The PDK used here is ASAP7 with modified .lib files: the timing, capacitance and power values were changed, while the .lef, .gds and wire RC files are unchanged. All results below are for the modified .lib, and differ from what the original PDK gives.

### src/rtl/delay.sv
// Fixed-latency register delay line: data_out is data_in delayed by DEPTH clock edges.
// Each stage is its own flop instance so the chain stays a pure register path.

module delay_stage #(
  parameter int WIDTH = 16
) (
  input  logic             clock,
  input  logic             reset_n,
  input  logic [WIDTH-1:0] d,
  output logic [WIDTH-1:0] q
);

  always_ff @(posedge clock or negedge reset_n) begin
    if (!reset_n) q <= '0;
    else          q <= d;
  end

endmodule

module delay #(
  parameter int WIDTH = 16,
  parameter int DEPTH = 2
) (
  input  logic             clock,
  input  logic             reset_n,
  input  logic [WIDTH-1:0] data_in,
  output logic [WIDTH-1:0] data_out
);

  if (DEPTH < 1 || DEPTH > 64 || WIDTH < 1) begin : g_bad_param
    $error("delay: DEPTH must be 1..64 and WIDTH >= 1");
  end

  logic [DEPTH-1:0][WIDTH-1:0] stage;

  for (genvar i = 0; i < DEPTH; i++) begin : g_stage
    logic [WIDTH-1:0] d;
    if (i == 0) begin : g_head
      assign d = data_in;
    end else begin : g_link
      assign d = stage[i-1];
    end
    delay_stage #(.WIDTH(WIDTH)) u_stage (
      .clock   (clock),
      .reset_n (reset_n),
      .d       (d),
      .q       (stage[i])
    );
  end

  // Output comes straight off the last flop; no combinational path from data_in.
  assign data_out = stage[DEPTH-1];

endmodule

### config.mk
export PLATFORM = asap7
export DESIGN_NAME = delay
export DESIGN_NICKNAME = d
export VERILOG_FILES = /design/src/rtl/delay.sv
export SDC_FILE = /design/constraint.sdc
export NUM_CORES = 1
export LEC_CHECK = 0
export ABC_CLOCK_PERIOD_IN_PS = 100
export BC_NLDM_LIB_FILES = /design/modified/asap7sc7p5t_AO_RVT_FF_nldm_211120.lib /design/modified/asap7sc7p5t_INVBUF_RVT_FF_nldm_220122.lib /design/modified/asap7sc7p5t_OA_RVT_FF_nldm_211120.lib /design/modified/asap7sc7p5t_SIMPLE_RVT_FF_nldm_211120.lib /design/modified/asap7sc7p5t_SEQ_RVT_FF_nldm_220123.lib
export BUFFER_PORTS_ARGS = -buffer_cell BUFx4_ASAP7_75t_R
export CORE_ASPECT_RATIO = 1.4
export CORE_MARGIN = 3
export CORE_UTILIZATION = 50
export CORNER = BC
export DETAILED_ROUTE_END_ITERATION = 8
export HOLD_SLACK_MARGIN = 15.0
export PLACE_DENSITY = 0.8
export SYNTH_ARGS = -nofsm -noshare
export SYNTH_HDL_FRONTEND = slang
export SYNTH_HIERARCHICAL = 1
export SYNTH_MINIMUM_KEEP_SIZE = 0
export SYNTH_SLANG_ARGS = --single-unit
export TNS_END_PERCENT = 100
### constraint.sdc
# times in ps, capacitances in fF
create_clock -name clock -period 100 [get_ports clock]
set_clock_uncertainty 10 [all_clocks]
set_input_delay 20 -clock clock [delete_from_list [all_inputs] [get_ports clock]]
set_output_delay 20 -clock clock [all_outputs]
set_load 1 [all_outputs]
### asap7_excerpts/config.mk
# Excerpt of asap7/config.mk
# The design's config.mk overrides what is set with ?=.
export DONT_USE_CELLS          = *x1p*_ASAP7* *xp*_ASAP7*
export DONT_USE_CELLS          += SDF* ICG*
export PLACE_DENSITY ?= 0.60
export MIN_ROUTING_LAYER       ?= M2
export MIN_CLK_ROUTING_LAYER   ?= M4
export MAX_ROUTING_LAYER       ?= M7
### asap7_excerpts/tech.lef
# Excerpt of asap7/lef/asap7_tech_1x_201209.lef
LAYER M2
  TYPE ROUTING ;
  DIRECTION HORIZONTAL ;
  WIDTH 0.018 ;
  PITCH 0.045 0.036 ;
END M2
LAYER M3
  TYPE ROUTING ;
  DIRECTION VERTICAL ;
  PITCH 0.036 ;
  WIDTH 0.018 ;
END M3
LAYER M4
  TYPE ROUTING ;
  DIRECTION HORIZONTAL ;
  PITCH 0.048 ;
  WIDTH 0.024 ;
END M4
LAYER M5
  TYPE ROUTING ;
  DIRECTION VERTICAL ;
  PITCH 0.048 ;
  WIDTH 0.024 ;
END M5
LAYER M6
  TYPE ROUTING ;
  DIRECTION HORIZONTAL ;
  PITCH 0.064 ;
  WIDTH 0.032 ;
END M6
LAYER M7
  TYPE ROUTING ;
  DIRECTION VERTICAL ;
  PITCH 0.064 ;
  WIDTH 0.032 ;
  TYPE ROUTING ;
  DIRECTION VERTICAL ;
END M7
# Excerpt of asap7/lef/asap7sc7p5t_28_R_1x_220121a.lef
SITE asap7sc7p5t
  CLASS CORE ;
  SIZE 0.054 BY 0.270 ;
END asap7sc7p5t
### asap7_excerpts/setRC.tcl
# Excerpt of asap7/setRC.tcl
# Resistance in kohm and capacitance in fF, per um of wire. Final timing uses extracted values instead.
set_layer_rc -layer M2 -resistance 4.62311E-02 -capacitance 1.84542E-01
set_layer_rc -layer M3 -resistance 3.63251E-02 -capacitance 1.53955E-01
set_layer_rc -layer M4 -resistance 2.03083E-02 -capacitance 1.89434E-01
set_layer_rc -layer M5 -resistance 1.93005E-02 -capacitance 1.71593E-01
set_layer_rc -layer M6 -resistance 1.18619E-02 -capacitance 1.76146E-01
set_layer_rc -layer M7 -resistance 1.25311E-02 -capacitance 1.47030E-01
set_wire_rc -signal -resistance 3.23151E-02 -capacitance 1.73323E-01
set_wire_rc -clock -resistance 5.13971E-02 -capacitance 1.44549E-01
### asap7_excerpts/modified/cells.lib
/* Modified .lib (not the original ASAP7 values) */
/* Excerpt of the modified library that the flow read. It holds, for a selection of cell families,
   the type with the most total area after synthesis of run 1. It also covers part of the worst
   setup path after synthesis of run 1. Delay tables are given for some arcs of that path, cut to
   the rows and columns near its slews and loads. Further tables are examples, with their first few
   index points only. All files have the units and conditions of the first. Other cells, attributes
   and tables are omitted. */
/* /design/modified/asap7sc7p5t_INVBUF_RVT_FF_nldm_220122.lib (modified) */
library (asap7sc7p5t_INVBUF_RVT_FF_nldm_211120) {
  delay_model : table_lookup;
  capacitive_load_unit (1,ff);
  leakage_power_unit : "1pW";
  time_unit : "1ps";
  voltage_unit : "1V";
  nom_voltage : 0.77;
  lu_table_template (delay_template_7x7_x1) {
    variable_1 : input_net_transition;
    variable_2 : total_output_net_capacitance;
  }
  power_lut_template (power_template_7x7_x1) {
    variable_1 : input_transition_time;
    variable_2 : total_output_net_capacitance;
  }
  cell (INVx3_ASAP7_75t_R) {
    area : 0.0729;
    leakage_power () {
      value : 84.1498;
    }
    pin (Y) {
      direction : output;
      function : "!A";
      timing () {
        related_pin : "A";
        timing_sense : negative_unate;
        timing_type : combinational;
        cell_rise (delay_template_7x7_x1) {
          index_1 ("10, 20, 40");
          index_2 ("1.44, 2.88");
          values ( \
            "8.89337, 11.6627", \
            "11.6286, 15.2479", \
            "15.4112, 20.3842" \
          );
        }
      }
      internal_power () {
        related_pin : "A";
        rise_power (power_template_7x7_x1) {
          index_1 ("5, 10");
          index_2 ("1.44, 2.88, 5.76");
          values ( \
            "0.361236, 0.370911, 0.380303", \
            "0.351868, 0.359957, 0.368558" \
          );
        }
      }
    }
    pin (A) {
      direction : input;
      capacitance : 2.66485;
    }
  }
}
/* /design/modified/asap7sc7p5t_SIMPLE_RVT_FF_nldm_211120.lib (modified) */
library (asap7sc7p5t_SIMPLE_RVT_FF_nldm_250407) {
  cell (TIEHIx1_ASAP7_75t_R) {
    area : 0.04374;
    cell_leakage_power : 0.622689;
    leakage_power () {
      value : 0.622689;
    }
    pin (H) {
      direction : output;
      function : "1";
    }
  }
}
/* /design/modified/asap7sc7p5t_SEQ_RVT_FF_nldm_220123.lib (modified) */
library (asap7sc7p5t_SEQ_RVT_FF_nldm_220123) {
  lu_table_template (delay_template_7x7) {
    variable_1 : input_net_transition;
    variable_2 : total_output_net_capacitance;
  }
  power_lut_template (passive_power_template_7x1) {
    variable_1 : input_transition_time;
  }
  cell (DFFASRHQNx1_ASAP7_75t_R) {
    area : 0.37908;
    leakage_power () {
      value : 175.417;
    }
    pin (QN) {
      direction : output;
      function : "IQN";
      timing () {
        related_pin : "CLK";
        timing_sense : non_unate;
        timing_type : rising_edge;
        cell_fall (delay_template_7x7) {
          index_1 ("5, 10, 20");
          index_2 ("1.44, 2.88");
          values ( \
            "38.4187, 44.4188", \
            "39.879, 45.8798", \
            "42.5352, 48.5441" \
          );
        }
      }
    }
    pin (CLK) {
      direction : input;
      capacitance : 0.568562;
      internal_power () {
        when : "(!D * !RESETN * !SETN * !QN)";
        rise_power (passive_power_template_7x1) {
          index_1 ("5, 10");
          values ( \
            "0.331155, 0.326363" \
          );
        }
      }
    }
    pin (D) {
      direction : input;
      capacitance : 0.704475;
    }
    pin (RESETN) {
      direction : input;
      capacitance : 0.907287;
    }
    pin (SETN) {
      direction : input;
      capacitance : 1.31584;
    }
    ff (IQN,IQNN) {
      clear : "!SETN";
      clocked_on : "CLK";
      next_state : "!D";
      preset : "!RESETN";
    }
  }
}
(results with the modified .lib)
# The excerpt's cells in the synthesized netlist of run 1

Instances and area:

| library cell | count | area of all instances (µm²) |
|---|---|---|
| DFFASRHQNx1  | 32    | 12.131 |
| INVx3        | 32    | 2.333 |
| TIEHIx1      | 2     | 0.087 |
| all cells    | 66    | 14.551 |

# Slew, load and delay along the worst setup path after synthesis of run 1

OpenSTA, ideal clock, no wires.

Path kind: register to output
Launch clock arrival: 0.0 ps

Arcs:

| library cell | pins    | transitions | input slew (ps) | fanout | load capacitance (fF) | cell delay (ps) | output arrival (ps) |
|---|---|---|---|---|---|---|---|
| DFFASRHQNx1  | CLK->QN | rise->fall  | 0.0             | 1      | 2.66                  | 42.1            | 42.1 |
| INVx3        | A->Y    | fall->rise  | 24.4            | 1      | 1.00                  | 11.3            | 53.3 |

Arrival time: 53.3 ps
Data required time: 70.0 ps
Setup slack: 16.7 ps

(results with the modified .lib)
==> impl_metrics.csv, run 1 <==
group,metric,value,unit
yosys,yosysTopAreaCellShare,83.4,%
outcome,stop_error,"[ERROR DPL-0033] detailed placement checks failed during check placement.",
yosys,ys.flop_type,"DFFASRHQNx1",
yosys,syn-cell-area,14.6,um^2
yosys,synth.avg_cell_area,0.220,um^2
clock_tree,cts_buffers,5,
clock_tree,cts_sinks,32,
yosys,synth.yosys.seq_area_share,83.4,%
yosys,syn_inst,66,
yosys,synth_top_area_cell,"DFFASRHQNx1",
floorplan,rows,22,
placed_design,globalplace.congestion,0.457,
clock_tree,cts_buffer_depth,2,
floorplan,io_pins,34,
placed_design,place_hpwl,212,um
yosys,yosysWarningCount,34,
floorplan,die_h,12.4,um
outcome,failed_stage,"clock tree synthesis (4_1_cts)",
yosys,yosys-top-cells-area,"DFFASRHQNx1, INVx3, TIEHIx1",
yosys,synth_cell_type_count,3,
clock_tree,ctsResizeCount,16,
floorplan,start_util,54.7,%
clock_tree,htreeDepth,2,
clock_tree,ctsHoldBuffers,66,
clock_tree,cts_root_buf,"BUFx2",
yosys,async_reset_ff_share,100,%
floorplan,die_w,10.6,um
yosys,ys_ff_latch,32,
clock_tree,post-cts-setup-buffers,0,
outcome,status,"stopped before the end",
placed_design,port_buffers,33,
yosys,yosys-top-cells-count,"DFFASRHQNx1, INVx3, TIEHIx1",
[stage by stage]
step / setup slack, ps / hold WS [ps] / std cells / cell area [um^2]
after floorplan: 16.7 / -6.06 / 96 / 15.9
after global placement: 0.0222 / 14.9 / 173 / 20.5
after detailed placement: -1.62 / 15.0 / 173 / 20.5
[logic make-up after synthesis]
group,synth area share [%]
flip-flops,83.4
buffers and inverters,16.0
other,0.601
==> run 2, diff against run 1 <==
--- a/config.mk
+++ b/config.mk
@@ -8,13 +8,11 @@
 export ABC_CLOCK_PERIOD_IN_PS = 100
 export BC_NLDM_LIB_FILES = /design/modified/asap7sc7p5t_AO_RVT_FF_nldm_211120.lib /design/modified/asap7sc7p5t_INVBUF_RVT_FF_nldm_220122.lib /design/modified/asap7sc7p5t_OA_RVT_FF_nldm_211120.lib /design/modified/asap7sc7p5t_SIMPLE_RVT_FF_nldm_211120.lib /design/modified/asap7sc7p5t_SEQ_RVT_FF_nldm_220123.lib
 export BUFFER_PORTS_ARGS = -buffer_cell BUFx4_ASAP7_75t_R
-export CORE_ASPECT_RATIO = 1.4
-export CORE_MARGIN = 3
-export CORE_UTILIZATION = 50
+export CORE_AREA = 3 3 11.1 11.3
 export CORNER = BC
 export DETAILED_ROUTE_END_ITERATION = 8
-export HOLD_SLACK_MARGIN = 15.0
-export PLACE_DENSITY = 0.8
+export DIE_AREA = 0 0 14.1 14.3
+export PLACE_DENSITY_LB_ADDON = 0.15
 export SYNTH_ARGS = -nofsm -noshare
 export SYNTH_HDL_FRONTEND = slang
 export SYNTH_HIERARCHICAL = 1
(results with the modified .lib)
==> impl_metrics.csv, run 2 <==
group,metric,value,unit
global_routing,first_global_vias,944,
floorplan,start_util,23.1,%
outcome,status,"finished with violations",
yosys,yosysTopAreaCellShare,83.4,%
setup_path,rrSetupSlack,20,ps
timing,post-route-min-period,136,ps
setup_path,r2r_start,"g_stage[0].u_stage/q[6]",
yosys,yosys-top-cells-count,"DFFASRHQNx1, INVx3, TIEHIx1",
timing,setup_viol,16,
yosys,async_reset_ff_share,100,%
pwr,p_total,0.000801,W
layout,top_regs,"g_stage.u_stage/q: 32 flops",
placed_design,preCtsSetupSlack,-1.06,ps
layout,final_nets,204,
global_routing,grt_pass1_wl,441,um
layout,layout_common_cells,"BUFx2, INVx3, DFFASRHQNx1, TIEHIx1, BUFx4",
clock_tree,htreeDepth,2,
pwr,leakage,10.4,nW
layout,synthToLayoutAreaGrowth,72.9,%
pwr,p_per_area,31800,nW/um^2
placed_design,globalplace.congestion,0.510,
outcome,failed_checks,"setup timing",
routing,firstDrtPassIters,4,
yosys,yosys-top-cells-area,"DFFASRHQNx1, INVx3, TIEHIx1",
global_routing,grt_usage,1.86,%
layout,largest_reg_flops,32,
routing,postRouteAntennaNets,0,
floorplan,die_h,14.3,um
yosys,synth.avg_cell_area,0.220,um^2
setup_path,end_kind,"primary output",
setup_path,cp_max_fo,1,
routing,drtIter0Drc,16,
setup_path,crit_end,"data_out[4]",
timing,tightest_slew,97.4,ps
yosys,syn-cell-area,14.6,um^2
clock_tree,clk_latency,33,ps
yosys,ys.flop_type,"DFFASRHQNx1",
clock_tree,cts_sinks,32,
floorplan,rows,29,
routing,drc,0,
clock_tree,cts_buffers,5,
timing,relSlewSlack,69.5,%
layout,diodes,0,
clock_tree,cts_root_buf,"BUFx2",
setup_path,r2r-end,"g_stage[1].u_stage/q[6]",
layout,top_register,"g_stage.u_stage/q",
routing,wl,273,um
setup_path,startpoint_type,"flip-flop",
timing,hold_ws,9.75,ps
setup_path,crit_arrival,106,ps
routing,wire_per_inst,1.13,um
global_routing,grt_max_degree,33,
layout,final_common_cell,"BUFx2",
placed_design,place_hpwl,208,um
yosys,syn_inst,66,
timing,tns,-563,ps
floorplan,io_pins,34,
yosys,synth_top_area_cell,"DFFASRHQNx1",
layout,layout-drive-gt1-share,65.2,%
floorplan,die_w,14.1,um
yosys,synth_cell_type_count,3,
routing,vias,896,
yosys,ys_ff_latch,32,
setup_path,required,70,ps
layout,multi_input_area,0,um^2
timing,hold_viol,0,
routing,vias_per_cell,3.70,
setup_path,crit_type,"flip-flop to primary output",
global_routing,grt_overflow_total,0,
pwr,ir_drop,4.62,mV
timing,final_max_slew_viol_count,0,
floorplan,dieArea,202,um^2
timing,max_freq,7360,MHz
clock_tree,cts_tree,"done",
layout,final_util,39.9,%
clock_tree,post-cts-setup-buffers,0,
clock_tree,clk_pin_slew,18,ps
layout,multi_input_gates,0,
placed_design,port_buffers,33,
floorplan,fp.coreArea,63.0,um^2
clock_tree,cts_buffer_depth,2,
yosys,synth.yosys.seq_area_share,83.4,%
timing,period_share,136,%
job,cap_violations,0,
timing,setup_ws,-35.9,ps
timing,rsz0062_at_grt,"true",
yosys,yosysWarningCount,34,
min_path,hp-class,"primary input to flip-flop",
setup_path,r2r_cells,1,
setup_path,crit_start,"g_stage[1].u_stage/q[4]",
[run 2: cell counts after synthesis]
Identical to the previous run, type by type.
[run 2: worst min-delay path by stage]
stage           startpoint                       end  slack [ps]  cells past startpoint
2_1_floorplan      reset_n   g_stage[0].u_stage/q[0]          -6                      0
3_3_place_gp   data_in[12]  g_stage[0].u_stage/q[12]          15                      1
3_5_place_dp   data_in[15]  g_stage[0].u_stage/q[15]          15                      1
4_1_cts        data_in[15]  g_stage[0].u_stage/q[15]           8                      4
5_1_grt        data_in[15]  g_stage[0].u_stage/q[15]           7                      4
6_report       data_in[12]  g_stage[0].u_stage/q[12]          10                      4
[run 2: what timing repair did]
item / in CTS / in global routing
resized for setup: 16 / 0
setup endpoints to repair: 16 / 16
hold buffers: 50 / 0
hold endpoints to repair: 48 / 0
cloned: 0 / 0
[run 2: stage by stage]
step | instance area [um^2] | std cells
after global routing | 25.2 | 242
after floorplan | 15.9 | 96
final | 25.2 | 242
after detailed placement | 20.9 | 187
after global placement | 20.9 | 187
after CTS | 25.2 | 242
[run 2: routing by layer]
metal | routed length [um] | global-route usage (%)
M6 | 0 | 0
M3 | 140 | 3.70
M2 | 54 | 2.14
M4 | 51 | 2.10
M5 | 27 | 1.35
M7 | 0 | 0
[run 2: kinds of logic (layout without fill, tap and decap cells)]
group	after synthesis	after routing	share of synthesized area (%)
buffers and inverters	32	120	16.0
DFF	32	32	83.4
other	2	32	0.601
[run 2: worst max-delay path, cell delays in order, from the launching register on]
cell and delay (ps):
DFFASRHQNx1 47, INVx3 13, BUFx4f 12
[run 2: where the power goes]
group          internal, W  switching [W]  leakage (nW)  total [W]
logic            0.0000893      0.0000565          6.62   0.000146
registers         0.000399      0.0000258          3.51   0.000425
clock network    0.0000769       0.000153         0.235   0.000230
[run 2: final cells by class]
class                 instances  area [um^2]
Fill cell                   327         37.8
Sequential cell              32         12.1
Timing Repair Buffer         83         7.25
Tie cell                     32         1.40
Inverter                     32         2.33
Tap cell                     58         1.69
Clock buffer                  5        0.365
No activity file was read; power rests on OpenSTA's default activity.
==> run 3, diff against run 2 <==
--- a/config.mk
+++ b/config.mk
@@ -5,7 +5,7 @@
 export SDC_FILE = /design/constraint.sdc
 export NUM_CORES = 1
 export LEC_CHECK = 0
-export ABC_CLOCK_PERIOD_IN_PS = 100
+export ABC_CLOCK_PERIOD_IN_PS = 171
 export BC_NLDM_LIB_FILES = /design/modified/asap7sc7p5t_AO_RVT_FF_nldm_211120.lib /design/modified/asap7sc7p5t_INVBUF_RVT_FF_nldm_220122.lib /design/modified/asap7sc7p5t_OA_RVT_FF_nldm_211120.lib /design/modified/asap7sc7p5t_SIMPLE_RVT_FF_nldm_211120.lib /design/modified/asap7sc7p5t_SEQ_RVT_FF_nldm_220123.lib
 export BUFFER_PORTS_ARGS = -buffer_cell BUFx4_ASAP7_75t_R
 export CORE_AREA = 3 3 11.1 11.3
==> constraint.sdc (replaced) <==
# times in ps, capacitances in fF
create_clock -name clock -period 171 [get_ports clock]
set_clock_uncertainty 10 [all_clocks]
set_input_delay 34.2 -clock clock [delete_from_list [all_inputs] [get_ports clock]]
set_output_delay 34.2 -clock clock [all_outputs]
set_load 1 [all_outputs]
(results with the modified .lib)
==> impl_metrics.csv, run 3 (synthesized netlist as in run 2, its figures left out) <==
group,metric,value,unit
setup_path,cp_max_fo,1,
clock_tree,cts_buffer_depth,2,
placed_design,port_buffers,33,
setup_path,startpoint_type,"flip-flop",
setup_path,crit_path_cell_trace,"INVx3, BUFx4",
routing,vias_per_cell,3.60,
setup_path,r2r-end,"g_stage[1].u_stage/q[0]",
clock_tree,cts_tree,"done",
timing,final_max_slew_viol_count,0,
min_path,hold_path.startpoint,"data_in[8]",
timing,relSlewSlack,82.9,%
layout,final_common_cell,"BUFx4",
routing,drc,0,
clock_tree,cts_sinks,32,
floorplan,io_pins,34,
setup_path,required,127,ps
setup_path,r2r_start,"g_stage[0].u_stage/q[0]",
placed_design,place_inst,187,
timing,period_share,89.2,%
timing,hold_viol,0,
setup_path,crit_type,"flip-flop to primary output",
setup_path,r2r_cells,1,
layout,multi_input_area,0,um^2
global_routing,grt_max_degree,33,
routing,postRouteAntennaNets,0,
setup_path,cp_slowest_cell,"DFFASRHQNx1",
layout,synthToLayoutAreaGrowth,57.8,%
pwr,p_per_area,19600,nW/um^2
layout,largest_reg_flops,32,
placed_design,globalplace.congestion,0.510,
clock_tree,clk_pin_slew,19,ps
layout,layout_common_cells,"BUFx4, INVx3, DFFASRHQNx1, TIEHIx1, BUFx2",
min_path,holdPathStages,2,
routing,wl_m2,46,um
routing,wire_per_inst,1.16,um
routing,route.m3.wl,117,um
pwr,ir_drop,3.42,mV
setup_path,cpPeakStageDelay,47,ps
global_routing,grt_overflow_total,0,
layout,layout-drive-gt1-share,59.2,%
setup_path,crit_arrival,108,ps
floorplan,start_util,23.1,%
clock_tree,clk_latency,33,ps
floorplan,rows,29,
job,cap_violations,0,
clock_tree,ctsResizeCount,0,
global_routing,grt_pass1_wl,385,um
global_routing,grt_usage,1.65,%
global_routing,first_global_vias,833,
outcome,status,"finished, final reports clean",
min_path,holdPathEnd,"g_stage[0].u_stage/q[8]",
clock_tree,htreeDepth,2,
timing,tns,0,ps
timing,max_freq,6560,MHz
routing,wl_m4,53,um
layout,layoutNonFillerInstCount,215,
routing,wl,249,um
floorplan,die_w,14.1,um
floorplan,fp.coreArea,63.0,um^2
routing,vias,775,
timing,post-route-min-period,153,ps
layout,multi_input_gates,0,
min_path,hp-class,"primary input to flip-flop",
layout,top_register,"g_stage.u_stage/q",
pwr,leakage,8.90,nW
floorplan,die_h,14.3,um
layout,top_regs,"g_stage.u_stage/q: 32 flops",
setup_path,rrSetupSlack,91,ps
setup_path,end_kind,"primary output",
timing,tightest_slew,54.6,ps
routing,firstDrtPassIters,4,
timing,rsz0062_at_grt,"false",
placed_design,place_hpwl,209,um
layout,final_nets,177,
clock_tree,cts_root_buf,"BUFx2",
floorplan,dieArea,202,um^2
layout,diodes,0,
clock_tree,cts_buffers,5,
routing,drtIter0Drc,11,
timing,setup_viol,0,
[run 3: cell count changes in the layout (fill, tap and decap cells not counted)]
cell	before	now
BUFx2	55	28
BUFx4	17	33
BUFx4f	16	0
[run 3: report_power, final]
group / internal (W) / switching, W / total (W)
sequential: 0.000233 / 0.0000151 / 0.000248
clock: 0.0000450 / 0.0000884 / 0.000133
combinational: 0.0000404 / 0.0000270 / 0.0000674
[run 3: what timing repair did]
action / CTS / global route
hold buffers: 17 / 6
setup buffers: 0 / 0
endpoints found under the hold margin: 24 / 6
[run 3: worst max-delay path, delay by kind of cell (launching register included)]
kind	cells	cell delay (ps)
buffers and inverters	2	27
flip-flops	1	47
[run 3: worst max path at each step]
| stage | cells after the start | to | from | slack [ps] |
|---|---|---|---|---|
| floorplan | 1 | data_out[0] | g_stage[1].u_stage/q[0] | 73 |
| global placement | 2 | data_out[0] | g_stage[1].u_stage/q[0] | 56 |
| detailed placement | 2 | data_out[4] | g_stage[1].u_stage/q[4] | 56 |
| CTS | 2 | data_out[12] | g_stage[1].u_stage/q[12] | 17 |
| global route | 2 | data_out[15] | g_stage[1].u_stage/q[15] | 13 |
| finish | 2 | data_out[9] | g_stage[1].u_stage/q[9] | 18 |
[run 3: routing by layer]
layer,vias up,share of wire (%),GRT usage [%]
M1,314,-,-
M2,400,18,1.74
M3,39,47,3.00
M4,22,21,2.25
M5,0,12,1.33
M6,0,0,0
M7,-,0,0
[run 3: area by class of cell]
class / instances / area (um^2)
clock buffer: 5 / 0.365
fill: 304 / 40.0
inverter: 32 / 2.33
sequential: 32 / 12.1
tap: 58 / 1.69
tie: 32 / 1.40
timing repair buffer: 56 / 5.04
[run 3: stage by stage]
stage | cell area (um^2) | hold WS [ps] | worst slack (ps) | power (W) | util (%)
finish | 23.0 | 2.75 | 18.5 | 0.000449 | 36.4
global route | 23.0 | 0.0375 | 13.4 | 0.000467 | 36.4
CTS | 22.5 | 1.23 | 16.8 | 0.000453 | 35.8
detailed placement | 20.9 | 28.7 | 55.7 | 0.000310 | 33.2
global placement | 20.9 | 28.5 | 56.1 | 0.000309 | 33.2
floorplan | 15.9 | 8.14 | 73.5 | 0.000271 | -
